$ cat src/rtl/hll_touch_dispatcher.sv
// hll_touch_dispatcher: initiator side of the HLL cell touch interface.
// Buffers incoming hash words, splits each into a cell index (low CW bits)
// and a lane index (next LW bits), and drives a one-hot single-lane touch
// toward that cell unless the cell is already active.
// Optional macro HLL_TOUCH_DEDUP_EN: drop a hash whose {cell,lane} matches
// the most recently issued touch.
module hll_touch_dispatcher #(
  parameter int HASH_WIDTH  = 64,
  parameter int IN_DEGREE   = 256,
  parameter int NUM_CELLS   = 16,
  parameter int FIFO_DEPTH  = 4,
  parameter int HOLD_CYCLES = 1
) (
  input  logic                          clk,
  input  logic                          reset_n,
  input  logic                          hash_valid,
  output logic                          hash_ready,
  input  logic [HASH_WIDTH-1:0]         hash_data,
  input  logic [NUM_CELLS-1:0]          cell_active,
  output logic                          touch_valid,
  output logic [$clog2(NUM_CELLS)-1:0]  touch_cell,
  output logic [IN_DEGREE-1:0]          touch_attempts,
  output logic                          busy,
  output logic [15:0]                   dropped_count
);

  localparam int LW = $clog2(IN_DEGREE);
  localparam int CW = $clog2(NUM_CELLS);
  localparam int KW = CW + LW;
  localparam int AW = $clog2(FIFO_DEPTH);

  typedef enum logic [1:0] {IDLE, DECODE, ISSUE, GAP} state_t;

  state_t        state;
  logic [KW-1:0] mem [FIFO_DEPTH];
  logic [AW-1:0] wr_ptr;
  logic [AW-1:0] rd_ptr;
  logic [AW:0]   count;
  logic          push;
  logic          pop;
  logic          full;
  logic          empty;
  logic [KW-1:0] hash_reg;
  logic [3:0]    hold_cnt;
  logic [CW-1:0] dec_cell;
  logic [LW-1:0] dec_lane;
  logic          dec_dup;
  logic          dec_drop;
  logic          unused_hash_bits;

  // Only the cell and lane fields are ever used; the rest of the hash is ignored.
  assign unused_hash_bits = ^hash_data[HASH_WIDTH-1:KW];

  assign full       = (count == (AW+1)'(FIFO_DEPTH));
  assign empty      = (count == '0);
  assign hash_ready = !full;
  assign push       = hash_valid && !full;
  assign pop        = (state == IDLE) && !empty;
  assign busy       = (state != IDLE) || !empty;

  assign dec_cell = hash_reg[CW-1:0];
  assign dec_lane = hash_reg[KW-1:CW];

`ifdef HLL_TOUCH_DEDUP_EN
  logic [KW-1:0] last_pair;
  logic          last_valid;
  assign dec_dup = last_valid && (last_pair == hash_reg);
`else
  assign dec_dup = 1'b0;
`endif

  assign dec_drop = cell_active[dec_cell] || dec_dup;

  // FIFO storage: write the cell/lane field of each accepted hash.
  always_ff @(posedge clk) begin
    if (push) mem[wr_ptr] <= hash_data[KW-1:0];
  end

  // FIFO pointers and occupancy; pointers wrap naturally at the power-of-2 depth.
  always_ff @(posedge clk or negedge reset_n) begin
    if (!reset_n) begin
      wr_ptr <= '0;
      rd_ptr <= '0;
      count  <= '0;
    end else begin
      if (push) wr_ptr <= wr_ptr + 1'b1;
      if (pop)  rd_ptr <= rd_ptr + 1'b1;
      case ({push, pop})
        2'b10:   count <= count + 1'b1;
        2'b01:   count <= count - 1'b1;
        default: count <= count;
      endcase
    end
  end

  // Touch FSM: pop, decode/suppress, hold the touch, then force a gap cycle.
  always_ff @(posedge clk or negedge reset_n) begin
    if (!reset_n) begin
      state          <= IDLE;
      hash_reg       <= '0;
      hold_cnt       <= '0;
      touch_valid    <= 1'b0;
      touch_cell     <= '0;
      touch_attempts <= '0;
      dropped_count  <= '0;
`ifdef HLL_TOUCH_DEDUP_EN
      last_pair      <= '0;
      last_valid     <= 1'b0;
`endif
    end else begin
      case (state)
        IDLE: begin
          if (!empty) begin
            hash_reg <= mem[rd_ptr];
            state    <= DECODE;
          end
        end
        DECODE: begin
          if (dec_drop) begin
            if (dropped_count != 16'hFFFF) dropped_count <= dropped_count + 16'd1;
            state <= IDLE;
          end else begin
            touch_valid    <= 1'b1;
            touch_cell     <= dec_cell;
            touch_attempts <= {{(IN_DEGREE-1){1'b0}}, 1'b1} << dec_lane;
            hold_cnt       <= 4'(HOLD_CYCLES - 1);
            state          <= ISSUE;
`ifdef HLL_TOUCH_DEDUP_EN
            last_pair      <= hash_reg;
            last_valid     <= 1'b1;
`endif
          end
        end
        ISSUE: begin
          if (hold_cnt == 4'd0) begin
            touch_valid    <= 1'b0;
            touch_attempts <= '0;
            state          <= GAP;
          end else begin
            hold_cnt <= hold_cnt - 4'd1;
          end
        end
        GAP: begin
          state <= IDLE;
        end
        default: state <= IDLE;
      endcase
    end
  end

endmodule

$ cat config.mk
export PLATFORM = asap7
export DESIGN_NAME = hll_touch_dispatcher
export DESIGN_NICKNAME = d
export VERILOG_FILES = /design/src/rtl/hll_touch_dispatcher.sv
export SDC_FILE = /design/constraint.sdc
export NUM_CORES = 1
export LEC_CHECK = 0
export BUFFER_PORTS_ARGS = -buffer_cell BUFx2_ASAP7_75t_R
export CORE_ASPECT_RATIO = 2
export CORE_UTILIZATION = 55
export CORNER = BC
export DETAILED_ROUTE_END_ITERATION = 10
export GPL_ROUTABILITY_DRIVEN = 0
export PLACE_DENSITY = 0.8
export SKIP_CTS_REPAIR_TIMING = 1
export SLEW_MARGIN = 20
export SYNTH_ARGS = -nofsm -noshare
export SYNTH_HDL_FRONTEND = slang
export SYNTH_SLANG_ARGS = --single-unit
$ cat constraint.sdc
# times in ps, capacitances in fF
create_clock -name clk -period 270 [get_ports clk]
set_input_delay 13.5 -clock clk [delete_from_list [all_inputs] [get_ports clk]]
set_output_delay 13.5 -clock clk [all_outputs]
set_load 10 [all_outputs]
Yosys cells after proc, flatten, opt, wreduce, memory -nomap -nowiden:

Memories as Yosys holds them, arrays and structs flattened. A register that Yosys moved wholly into a read port is not among the register bits.
Index checks and enable logic that the tools add are counted.
Widths: inputs -> output; s select.

* register bits: 290
* bits in latches: 0
* memory bits (writable): 48
* bits in read-only memories: 0
* input port bits: 83
* output and inout bits: 279
* logic and storage cells: 67
* memories: 1

* $add $sub $neg: 6
* $mul: 0
* div/mod/pow operators: 0
* magnitude comparators: 1
* equal/unequal tests: 11
* shift operators: 1
* multiplexer cells: 18
* bitwise gates (word level): 2
* reductions and logical operators: 18

Memory list
* mem: words 4, bits a word 12, read ports 1, clocked after Yosys merged registers in 1, wr ports 1, RTL line 35 `logic [KW-1:0] mem [FIFO_DEPTH];`

Operators with widths (number)
* $mux 256: 2
* $pmux 256 s2: 1
* $shl 1x8->256 const A: 1
* $add 16x1->16 const B: 1
* $ne 16x16->1 const B: 1
* $reduce_and 3->1: 3
* $mux 4: 2
* $ne 2x2->1 const B: 4
* $pmux 2 s4: 1
* $pmux 4 s2: 1
* $eq 2x2->1 const B: 3
* $mux 2: 3
* $pmux 3 s2: 1
* $reduce_and 2->1: 3
* $reduce_bool 2->1: 3
* $lt 4x5->1 const B: 1
* $mux 1: 5
* $add 2x1->2 const B: 2
* $bmux 1 s4: 1
* $eq 2x1->1 const B: 2
* $logic_not 4->1: 1
* $sub 4x1->4 const B: 1
* $add 3x1->3 const B: 1
* $eq 3x3->1 const B: 1
* 8 further kinds: 12

Depth between registers and ports, before layout:

Gate-level depths: netlist of the first run.

* depth after elaboration: 5
* depth in mapped cells: 9
* depth with buffers taken out: 6

Least setup slack after synthesis of the first run:

Ideal clock, no wire load.

* path kind: register -> register
* start point: register dropped_count[2]
* end point: register dropped_count[11]
* library setup time: 15.4 ps
* arrival time: 222.5 ps
* data required time: 254.6 ps
* slack: 32.1 ps
* stages on the path, launching flop included: 8
* path buffers: 1
* path through: DFFASRHQNx1 OR5x1 OR5x1 OR4x1 OR2x2 BUFx6f AND3x2 AOI211x1

* longest elaborated chain between the ends: 2

Ends and longest elaborated chain
* from (decl): RTL line 24 `output logic [15:0] dropped_count`
* from (signal assigned): RTL line 120 `if (dropped_count != 16'hFFFF) dropped_count <= dropped_count + 16'd1;`
* branches (longest 2 deep; another with $add 16x1->16)

Parallel ways; which one is timed is not known.
A chain may end at the register's enable or synchronous reset.

Worst setup path in the final report of the first run:

* start point: register state[1]
* end point: register touch_attempts[108]

* longest elaborated chain between the ends: 3

Ends and longest elaborated chain
* from (decl): RTL line 34 `state_t state;`
* from (signal assigned): RTL line 99 `state <= IDLE;`
* from (signal assigned): RTL line 115 `state <= DECODE;`
* from (signal assigned): RTL line 121 `state <= IDLE;`
* $eq 2x2->1 / $eq 2x1->1 (equally long branches): RTL line 111 `case (state)`
* $ne 2x2->1 (no line) / $reduce_bool 2->1 (equally long branches)
* $reduce_and 3->1 (no line)
* to (signal assigned): RTL line 125 `touch_attempts <= {{(IN_DEGREE-1){1'b0}}, 1'b1} << dec_lane;`
* to (decl): RTL line 22 `output logic [IN_DEGREE-1:0] touch_attempts,`

Parallel ways exist; a longest one is shown, timed or not.

==> results.sh, run 1 <==
export IMPL_status="complete, but fails checks"
export IMPL_violations="negative setup slack"
export IMPL_dpl_worst_slack_ps=11.5
export IMPL_relSlewSlack_pct=55.7
export IMPL_grt_overflow_total=0
export IMPL_largest_registers="touch_attempts: 256 flops, mem: 48 flops, dropped_count: 16 flops"
export IMPL_rows=115
export IMPL_syn_area_um2=267
export IMPL_antenna_left=0
export IMPL_yosysSeqAreaShare_pct=48.1
export IMPL_finalPower_mw=7.99
export IMPL_period_needed_ps=270
export IMPL_drive_gt1_share_pct=32.5
export IMPL_p_seq_share_pct=24.9
export IMPL_insertedDiodeCount=0
export IMPL_fin_util_pct=65.8
export IMPL_htreeDepth=1
export IMPL_min_path_type="input port to asynchronous set/reset pin"
export IMPL_cts_root_buf="BUFx8"
export IMPL_fp_dieH_um=33.2
export IMPL_crit_arrival_ps=332
export IMPL_async_flop_share_pct=86.3
export IMPL_firstDrtPassIters=4
export IMPL_ioPinCount=362
export IMPL_synth_seq_cells=350
export IMPL_max_stage_delay_ps=54
export IMPL_clkPwrFrac_pct=16.4
export IMPL_initial_core_util_pct=55.3
export IMPL_fin_skew_ps=8.50
export IMPL_portBuffers=309
export IMPL_critPathRequiredTime_ps=332
export IMPL_synth_warnings=1
export IMPL_maxSlewViolCount=0
export IMPL_post_route_drc_count=0
export IMPL_swShare_pct=51.1
export IMPL_largest_reg_flops=256
export IMPL_clkTransAtPathRegs_ps=21
export IMPL_nNetsFinal=2657
export IMPL_postSynthAreaPerCell_um2=0.134
export IMPL_seqCellArea_um2=128
export IMPL_cts_tree="done"
export IMPL_fin_crit_sh_pct=100
export IMPL_core_area_um2=483
export IMPL_finalHoldViolations=0
export IMPL_cts_sinks=350
export IMPL_p_leak_nw=179
export IMPL_fmax_ghz=3.70
export IMPL_powerDensity_nw_per_um2=25200
export IMPL_setup_ws_ps=-0.0591
export IMPL_synth_main_ff_cell="DFFASRHQNx1"
export IMPL_cp_max_fo=94
export IMPL_clk_latency_ps=68
export IMPL_grt_max_degree=106
export IMPL_startpoint_type="flop"
export IMPL_crit_chain="INVx1 -> AND4x1 -> NAND2x1 -> OR2x6 -> BUFx24 -> OA211x2 -> AO21x1"
export IMPL_worst_path_max_delay_cell="OA211x2"
export IMPL_fill_cells=2399
export IMPL_internal_power_mw=3.91
export IMPL_regMostFlops="touch_attempts"
export IMPL_combPwrFrac_pct=58.7
export IMPL_track_usage_pct=13.9
export IMPL_via_per_inst=7.69
export IMPL_setup_violations=1
export IMPL_cap_violations=0
export IMPL_dr_first_iter_drc_count=570
export IMPL_cts_inserted_buffers=17
export IMPL_peakVddDrop_v=0.0180
export IMPL_drt_wl_total_um=7090
export IMPL_rsz0062_at_grt="yes"
export IMPL_grt_pass1_vias=18915
export IMPL_die_area_um2=583
export IMPL_hpwl_um=4780
export IMPL_routedWlPerCell_um=2.52
export IMPL_critPathKind="flop to flop"
export IMPL_critPathCaptureType="flop"
export IMPL_vias=21629
export IMPL_multi_input_area_um2=109
export IMPL_cts_buffer_depth=3
export IMPL_die_x_um=17.6
export IMPL_grt_pass1_wl_um=10500
export IMPL_ys_types=34
export IMPL_hold_worst_slack_ps=4.62
export IMPL_syn_instance_count=1995
export IMPL_syn_to_final_growth_pct=18.9
export IMPL_p_sw_mw=4.08
export IMPL_worstMarginPinSlew_ps=142
-- per-stage QoR --
step | cells | setup TNS, ps | area (um^2)
6_report | 2813 | -0.0591 | 318
5_1_grt | 2813 | -26.2 | 318
4_1_cts | 2740 | 0 | 312
3_5_place_dp | 2712 | 0 | 305
3_3_place_gp | 2712 | 0 | 305
2_1_floorplan | 2296 | 0 | 280
-- layout by cell type (no fill, tap or decap), types with 3 or more instances in the layout --
| master | n |
|---|---|
| NAND2x1 | 33 |
| BUFx2 | 378 |
| OA211x2 | 273 |
| DFFASRHQNx1 | 302 |
| AOI21x1 | 8 |
| BUFx8 | 7 |
| AND2x2 | 27 |
| AOI211x1 | 3 |
| BUFx3 | 64 |
| INVx1 | 331 |
| AO221x1 | 6 |
| BUFx16f | 15 |
| AO21x1 | 320 |
| OAI21x1 | 4 |
| XNOR2x2 | 9 |
| OR2x2 | 5 |
| XNOR2x1 | 10 |
| TIEHIx1 | 302 |
| OR3x1 | 8 |
| OA21x2 | 18 |
| BUFx6f | 25 |
| AND3x1 | 242 |
| NOR2x1 | 56 |
| DFFHQNx1 | 48 |
| BUFx24 | 4 |
| OR4x1 | 3 |
| AND4x1 | 61 |
-- cells in the mapped netlist, types with 3 or more instances --
cell | number | share of area (%)
BUFx2 | 209 | 5.7
XNOR2x2 | 9 | 0.54
AOI211x1 | 3 | 0.20
AO21x1 | 320 | 10
DFFASRHQNx1 | 302 | 43
AND3x1 | 242 | 7.9
NAND2x1 | 34 | 1.1
AND4x1 | 61 | 2.3
AND2x2 | 27 | 0.88
BUFx3 | 3 | 0.098
OR3x1 | 8 | 0.26
OA21x2 | 18 | 0.69
OA211x2 | 273 | 12
AO221x1 | 6 | 0.33
OAI21x1 | 4 | 0.17
INVx1 | 331 | 5.4
OR4x1 | 3 | 0.11
DFFHQNx1 | 48 | 5.2
AOI21x1 | 8 | 0.35
OR2x2 | 6 | 0.20
XNOR2x1 | 10 | 0.66
NOR2x1 | 56 | 1.8
-- critical path: cells and delay by family (launching register included) --
family	cells	cell delay, ps
compound gates	2	71
simple gates	3	72
flops	1	44
buf+inv	2	42
-- per-layer routing --
| metal | vias to the layer above | global-route usage (%) | wire length [um] | share of wire (%) |
|---|---|---|---|---|
| M6 | 0 | 0 | 0 | 0 |
| M1 | 7604 | - | - | - |
| M7 | - | 0 | 0 | 0 |
| M3 | 2048 | 31.6 | 3880 | 55 |
| M4 | 179 | 3.42 | 1010 | 14 |
| M5 | 0 | 2.65 | 187 | 2.6 |
| M2 | 11798 | 29.8 | 2010 | 28 |
-- power groups by stage --
stage / Clock (mW) / Combinational, mW / Sequential (mW)
floorplan: 0 / 3.78 / 1.99
global placement: 0 / 4.43 / 2.03
detailed placement: 0 / 4.46 / 2.03
CTS: 1.31 / 4.47 / 1.99
global route: 1.36 / 4.83 / 2.01
finish: 1.31 / 4.69 / 1.99
-- area by class of cell --
class                           instances  area share, %
Inverter                              332           4.59
Clock inverter                          4          0.275
Timing Repair Buffer                  472           12.3
Multi-Input combinational cell       1099           34.2
Clock buffer                           24           1.89
Sequential cell                       350           40.5
Tap cell                              230           2.11
Tie cell                              302           4.16
-- cell families (layout without fill, tap and decap cells) --
| logic type | after synthesis | count (layout) | synth area share [%] |
|---|---|---|---|
| AOI/OAI and AO/OA | 638 | 638 | 24.5 |
| buffers and inverters | 545 | 832 | 11.3 |
| and+or+nand+nor | 442 | 442 | 14.9 |
| DFF | 350 | 350 | 48.1 |
| xor gates and xnor gates | 19 | 19 | 1.20 |
| other | 1 | 302 | 0.0164 |
-- worst paths after layout --
path                                                   start                         endpoint  slack (ps)  cells after the start
worst max register to register          state[1]$_DFFE_PN0P_  touch_attempts[108]$_DFFE_PN0P_       -0.06                      7
worst max-delay path                    state[1]$_DFFE_PN0P_  touch_attempts[108]$_DFFE_PN0P_       -0.06                      7
min in group clk                                hash_data[1]              mem[3][1]$_DFFE_PP_           9                      6
max in group asynchronous                            reset_n  touch_attempts[255]$_DFFE_PN0P_         213                      5
worst min register to register  dropped_count[8]$_DFFE_PN0P_     dropped_count[8]$_DFFE_PN0P_          42                      1
worst min-delay path                                 reset_n   touch_attempts[87]$_DFFE_PN0P_           5                      5
No activity file was read; power rests on OpenSTA's default activity.
==> inputs of run 2 (changes only) <==
--- a/config.mk
+++ b/config.mk
@@ -5,13 +5,14 @@
 export SDC_FILE = /design/constraint.sdc
 export NUM_CORES = 1
 export LEC_CHECK = 0
+export ABC_AREA = 1
 export BUFFER_PORTS_ARGS = -buffer_cell BUFx2_ASAP7_75t_R
 export CORE_ASPECT_RATIO = 2
 export CORE_UTILIZATION = 55
 export CORNER = BC
 export DETAILED_ROUTE_END_ITERATION = 10
 export GPL_ROUTABILITY_DRIVEN = 0
-export PLACE_DENSITY = 0.8
+export PLACE_DENSITY = 0.78
 export SKIP_CTS_REPAIR_TIMING = 1
 export SLEW_MARGIN = 20
 export SYNTH_ARGS = -nofsm -noshare
==> results.sh, run 2 <==
export IMPL_fin_tns_setup_ps=0
export IMPL_die_x_um=19.1
export IMPL_hpwl_um=5950
export IMPL_worstMarginPinSlew_ps=148
export IMPL_min_to="mem[3][11]$_DFFE_PP_"
export IMPL_synthTopCellsByArea="DFFASRHQNx1 (35%), NAND2x2 (13%), OAI21x1 (11%)"
export IMPL_p_seq_share_pct=21.5
export IMPL_grt_pass1_wl_um=11800
export IMPL_critPathKind="flop to flop"
export IMPL_swShare_pct=54.0
export IMPL_initial_core_util_pct=55.7
export IMPL_max_stage_delay_ps=51
export IMPL_r2r_end="touch_attempts[146]$_DFFE_PN0P_"
export IMPL_worst_path_buf_inv=3
export IMPL_cts_root_buf="BUFx8"
export IMPL_grt_overflow_total=0
export IMPL_fin_skew_ps=8.34
export IMPL_hold_worst_slack_ps=1.50
export IMPL_status="complete, no violations"
export IMPL_layout_commonest_cell="BUFx2"
export IMPL_maxSlewViolCount=0
export IMPL_relSlewSlack_pct=53.9
export IMPL_synth_top_area_share_pct=35.4
export IMPL_crit_top_cell="NOR2x2"
export IMPL_synth_compound_area_share_pct=15.1
export IMPL_fp_dieH_um=36.3
export IMPL_rsz0062_at_grt="yes"
export IMPL_grt_pass1_vias=20880
export IMPL_finalHoldViolations=0
export IMPL_synthSimpleGateAreaFrac_pct=33.5
export IMPL_vias=22827
export IMPL_synth_main_ff_cell="DFFASRHQNx1"
export IMPL_grt_max_degree=85
export IMPL_cts_buffer_depth=3
export IMPL_nNetsFinal=3048
export IMPL_ioPinCount=362
export IMPL_critPathCaptureType="flop"
export IMPL_cp_max_fo=11
export IMPL_synth_seq_cells=350
export IMPL_ff2ff_path_depth=11
export IMPL_drt_wl_total_um=7860
export IMPL_dr_first_iter_drc_count=449
export IMPL_regMostFlops="touch_attempts"
export IMPL_peakVddDrop_v=0.00979
export IMPL_cap_violations=0
export IMPL_hp_start="hash_data[11]"
export IMPL_cts_sinks=350
export IMPL_yosysMostFrequentCell="INVx1"
export IMPL_async_flop_share_pct=86.3
export IMPL_ys_types=34
export IMPL_synth_warnings=1
export IMPL_m4WireLength_um=911
export IMPL_fmax_ghz=3.78
export IMPL_fin_crit_sh_pct=98.0
export IMPL_clkTransAtPathRegs_ps=25
export IMPL_htreeDepth=1
export IMPL_critPathRequiredTime_ps=324
export IMPL_layout_common_cells="BUFx2 (364), INVx1 (356), OAI21x1 (308)"
export IMPL_routedWlPerCell_um=2.44
export IMPL_yosysSeqAreaShare_pct=39.7
export IMPL_syn_area_um2=323
export IMPL_synth_comb_area_leader="simple AND/OR/NAND/NOR gates"
export IMPL_largest_reg_flops=256
export IMPL_crit_cells=11
export IMPL_antenna_left=0
export IMPL_setup_violations=0
export IMPL_crit_family="buffers and inverters"
export IMPL_synthXorXnorAreaFrac_pct=0.794
export IMPL_synth_fa_ha_area_share_pct=0
export IMPL_insertedDiodeCount=0
export IMPL_crit_chain="BUFx6f -> OA21x2 -> AND2x2 -> NOR2x2 -> NOR2x2 -> NOR2x2 -> AOI21x1 -> BUFx6f -> BUFx3 -> NAND2x1 -> NAND2x1"
export IMPL_cts_inserted_buffers=18
export IMPL_synth_largest_area_cell="DFFASRHQNx1"
export IMPL_core_area_um2=581
export IMPL_fin_area_um2=374
export IMPL_powerDensity_nw_per_um2=23700
export IMPL_m3_length_um=4380
export IMPL_timing_rr_start="hash_reg[0]$_DFFE_PN0P_"
export IMPL_syn_instance_count=2358
export IMPL_largest_registers="touch_attempts: 256 flops, mem: 48 flops, dropped_count: 16 flops"
export IMPL_internal_power_mw=4.09
export IMPL_track_usage_pct=13.5
export IMPL_min_path_type="input port to flop"
export IMPL_combPwrFrac_pct=61.6
export IMPL_r2r_slack_ps=5
export IMPL_startpoint_type="flop"
export IMPL_p_leak_nw=203
export IMPL_finalPower_mw=8.88
export IMPL_drive_gt1_share_pct=30.3
export IMPL_clk_latency_ps=72
export IMPL_crit_arrival_ps=318
export IMPL_via_per_inst=7.07
export IMPL_die_area_um2=695
export IMPL_wl_m2_um=2320
export IMPL_worst_path_max_delay_cell="DFFASRHQNx1"
export IMPL_portBuffers=309
export IMPL_cts_tree="done"
export IMPL_rows=126
export IMPL_p_sw_mw=4.79
export IMPL_holdPathStages=6
export IMPL_netlist_top_cells_count="INVx1 (361), OAI21x1 (308), DFFASRHQNx1 (302), NAND2x2 (299), NAND2x1 (248)"
export IMPL_syn_to_final_growth_pct=15.7
export IMPL_firstDrtPassIters=5
export IMPL_post_route_drc_count=0
export IMPL_postSynthAreaPerCell_um2=0.137
export IMPL_clkPwrFrac_pct=16.8
export IMPL_period_needed_ps=265
export IMPL_placed_area_um2=361
run 2: cell count changes in the layout (fill, tap and decap cells not counted), sizes merged, moves of 119 or more:
| cell | before | now |
|---|---|---|
| NOR2 | 56 | 175 |
| OAI21 | 4 | 308 |
| OA211 | 273 | 6 |
| NAND2 | 34 | 547 |
| AND3 | 243 | 105 |
| AO21 | 320 | 66 |
run 2: worst max-delay path by stage:
| stage | startpoint | slack (ps) | end |
|---|---|---|---|
| after floorplan | dropped_count[4]$_DFFE_PN0P_ | 15 | dropped_count[10]$_DFFE_PN0P_ |
| after global placement | hash_reg[0]$_DFFE_PN0P_ | 11 | touch_attempts[254]$_DFFE_PN0P_ |
| after detailed placement | hash_reg[0]$_DFFE_PN0P_ | 8 | touch_attempts[247]$_DFFE_PN0P_ |
| after CTS | hash_reg[0]$_DFFE_PN0P_ | 4 | touch_attempts[72]$_DFFE_PN0P_ |
| after global routing | hash_reg[0]$_DFFE_PN0P_ | -3 | touch_attempts[248]$_DFFE_PN0P_ |
| final | hash_reg[0]$_DFFE_PN0P_ | 5 | touch_attempts[146]$_DFFE_PN0P_ |
run 2: stage by stage:
stage                     std cells  utilization, %  worst slack [ps]
after floorplan                2659               -              15.1
after global placement         3138            62.2              11.0
after detailed placement       3138            62.2              7.94
after CTS                      3170            63.6              4.05
after global routing           3229            64.4             -2.64
final                          3229            64.4              5.43
run 2: cells by family after synthesis:
| family | Yosys count |
|---|---|
| DFF | 350 |
| other | 1 |
| buffers and inverters | 558 |
| AOI/OAI and AO/OA | 436 |
| xor gates and xnor gates | 16 |
| and+or+nand+nor | 997 |
run 2: worst reg2reg max path: stages, from the launching register on:
cell and delay, ps:
DFFASRHQNx1 51, BUFx6f 21, OA21x2 20, AND2x2 17, NOR2x2 10, NOR2x2 12
NOR2x2 12, AOI21x1 17, BUFx6f 20, BUFx3 42, NAND2x1 17, NAND2x1 9
run 2: power groups by stage:
stage	sequential, mW	clock (mW)	combinational, mW
final	1.91	1.49	5.47
after detailed placement	1.95	0	5.31
after floorplan	1.93	0	4.94
after CTS	1.91	1.50	5.32
after global placement	1.94	0	5.25
after global routing	1.92	1.55	5.62
run 2: metal layers:
layer  up-vias  track usage (%)  share of wire (%)
M4         209             3.26                 12
M7           -                0                  0
M1        8346                -                  -
M2       12635             27.7                 30
M5           2             2.96                3.2
M3        1635             31.3                 56
M6           0                0              0.013
run 2: layout make-up:
| class | instances | area, um^2 |
|---|---|---|
| repair buffers | 479 | 41.1 |
| clock buffers | 27 | 7.30 |
| tie cells | 302 | 13.2 |
| well taps | 252 | 7.35 |
| flip-flops and latches | 350 | 128 |
| clock inverters | 5 | 0.802 |
| fillers | 2939 | 207 |
| inverters | 365 | 16.1 |
| multi-input cells | 1449 | 160 |
==> inputs of run 3 (changes only) <==
--- a/config.mk
+++ b/config.mk
@@ -8,11 +8,11 @@
 export ABC_AREA = 1
 export BUFFER_PORTS_ARGS = -buffer_cell BUFx2_ASAP7_75t_R
 export CORE_ASPECT_RATIO = 2
-export CORE_UTILIZATION = 55
+export CORE_UTILIZATION = 50
 export CORNER = BC
 export DETAILED_ROUTE_END_ITERATION = 10
 export GPL_ROUTABILITY_DRIVEN = 0
-export PLACE_DENSITY = 0.78
+export PLACE_DENSITY = 0.73
 export SKIP_CTS_REPAIR_TIMING = 1
 export SLEW_MARGIN = 20
 export SYNTH_ARGS = -nofsm -noshare
==> results.sh, run 3 (synthesized netlist as in run 2, its figures left out) <==
export IMPL_status="complete, but fails checks"
export IMPL_violations="negative setup slack"
export IMPL_track_usage_pct=12.6
export IMPL_wl_m2_um=2530
export IMPL_crit_arrival_ps=324
export IMPL_antenna_left=0
export IMPL_setup_violations=2
export IMPL_regMostFlops="touch_attempts"
export IMPL_largest_registers="touch_attempts: 256 flops, mem: 48 flops, dropped_count: 16 flops"
export IMPL_critPathRequiredTime_ps=323
export IMPL_cts_root_buf="BUFx8"
export IMPL_routedWlPerCell_um=2.49
export IMPL_portBuffers=309
export IMPL_ioPinCount=362
export IMPL_firstDrtPassIters=4
export IMPL_cts_tree="done"
export IMPL_grt_pass1_vias=20722
export IMPL_cts_inserted_buffers=18
export IMPL_insertedDiodeCount=0
export IMPL_drt_wl_total_um=8160
export IMPL_largest_reg_flops=256
export IMPL_dr_first_iter_drc_count=400
export IMPL_fin_tns_setup_ps=-1.18
export IMPL_grt_pass1_wl_um=12100
export IMPL_critPathKind="flop to flop"
export IMPL_rsz0062_at_grt="yes"
export IMPL_layout_commonest_cell="BUFx2"
export IMPL_finalPower_mw=9.21
export IMPL_post_route_drc_count=0
export IMPL_powerDensity_nw_per_um2=24300
export IMPL_dpl_worst_slack_ps=9.37
export IMPL_die_x_um=20.0
export IMPL_grt_overflow_total=0
export IMPL_fin_skew_ps=8.30
export IMPL_syn_to_final_growth_pct=17.5
export IMPL_grt_max_degree=107
export IMPL_maxSlewViolCount=0
export IMPL_rows=132
export IMPL_peakVddDrop_v=0.0101
export IMPL_via_per_inst=7.00
export IMPL_placed_area_um2=364
export IMPL_startpoint_type="flop"
export IMPL_m3_length_um=4600
export IMPL_nNetsFinal=3086
export IMPL_vias=22923
export IMPL_layout_common_cells="BUFx2 (366), INVx1 (358), OAI21x1 (308)"
export IMPL_cp_max_fo=11
export IMPL_cts_buffer_depth=3
export IMPL_relSlewSlack_pct=36.9
export IMPL_critPathCaptureType="flop"
export IMPL_p_leak_nw=210
export IMPL_fin_util_pct=59.4
export IMPL_dp_cells=3170
export IMPL_m4WireLength_um=793
export IMPL_period_needed_ps=271
export IMPL_hpwl_um=6170
export IMPL_cap_violations=0
export IMPL_clkTransAtPathRegs_ps=14
export IMPL_die_area_um2=758
export IMPL_clk_latency_ps=71
export IMPL_drive_gt1_share_pct=31.1
export IMPL_min_path_type="input port to flop"
export IMPL_fmax_ghz=3.69
export IMPL_htreeDepth=1
export IMPL_initial_core_util_pct=50.6
export IMPL_finalHoldViolations=0
export IMPL_fill_cells=3275
export IMPL_cts_sinks=350
export IMPL_fin_crit_sh_pct=100
export IMPL_fin_area_um2=380
export IMPL_setup_ws_ps=-1.12
export IMPL_core_area_um2=639
export IMPL_worstMarginPinSlew_ps=202
export IMPL_hold_worst_slack_ps=1.73
export IMPL_fp_dieH_um=38.0
export IMPL_instances_no_fill=3277
[run 3: final cells by class]
cell class | count | area (um^2) | area share [%]
clock buffer | 23 | 6.20 | 1.63
sequential | 350 | 128 | 33.8
timing repair buffer | 516 | 47.5 | 12.5
inverter | 365 | 16.1 | 4.25
timing repair inverter | 1 | 0.0437 | 0.0115
clock inverter | 7 | 0.831 | 0.219
multi-input combinational | 1449 | 160 | 42.1
tap | 264 | 7.70 | 2.03
tie | 302 | 13.2 | 3.48
[run 3: power breakdown]
group / total, mW / switching [mW] / internal, mW
Clock: 1.36 / 0.698 / 0.661
Combinational: 5.93 / 3.98 / 1.96
Sequential: 1.92 / 0.174 / 1.75
Total: 9.21 / 4.85 / 4.36
[run 3: worst paths after layout]
kind,from,end,slack (ps),cells after the start
hold / removal,cell_active[9],state[1]$_DFFE_PN0P_,2,7
hold reg to reg,touch_cell[0]$_DFFE_PN0P_,touch_cell[0]$_DFFE_PN0P_,39,1
setup / recovery,hash_reg[0]$_DFFE_PN0P_,touch_attempts[33]$_DFFE_PN0P_,-1,12
min in group asynchronous,reset_n,touch_attempts[57]$_DFFE_PN0P_,16,6
setup reg to reg,hash_reg[0]$_DFFE_PN0P_,touch_attempts[33]$_DFFE_PN0P_,-1,12
max in group asynchronous,reset_n,touch_attempts[44]$_DFFE_PN0P_,178,6
[run 3: metal layers]
layer	track usage [%]	part of all wire [%]	vias to the layer above
M3	29.6	56	1458
M1	-	-	8420
M6	0	0	0
M4	2.83	9.7	182
M7	0	0	-
M5	2.53	2.9	0
M2	26.0	31	12863
[run 3: critical path, stage by stage, from the launching register on]
cell         delay, ps
DFFASRHQNx1         57
BUFx6f              21
OA21x2              17
AND2x4              15
NOR2x2               9
NOR2x2              12
NOR2x2              11
AOI21x1             11
BUFx10              20
BUFx12f             22
BUFx24              21
NAND2x2              9
NAND2x2              7
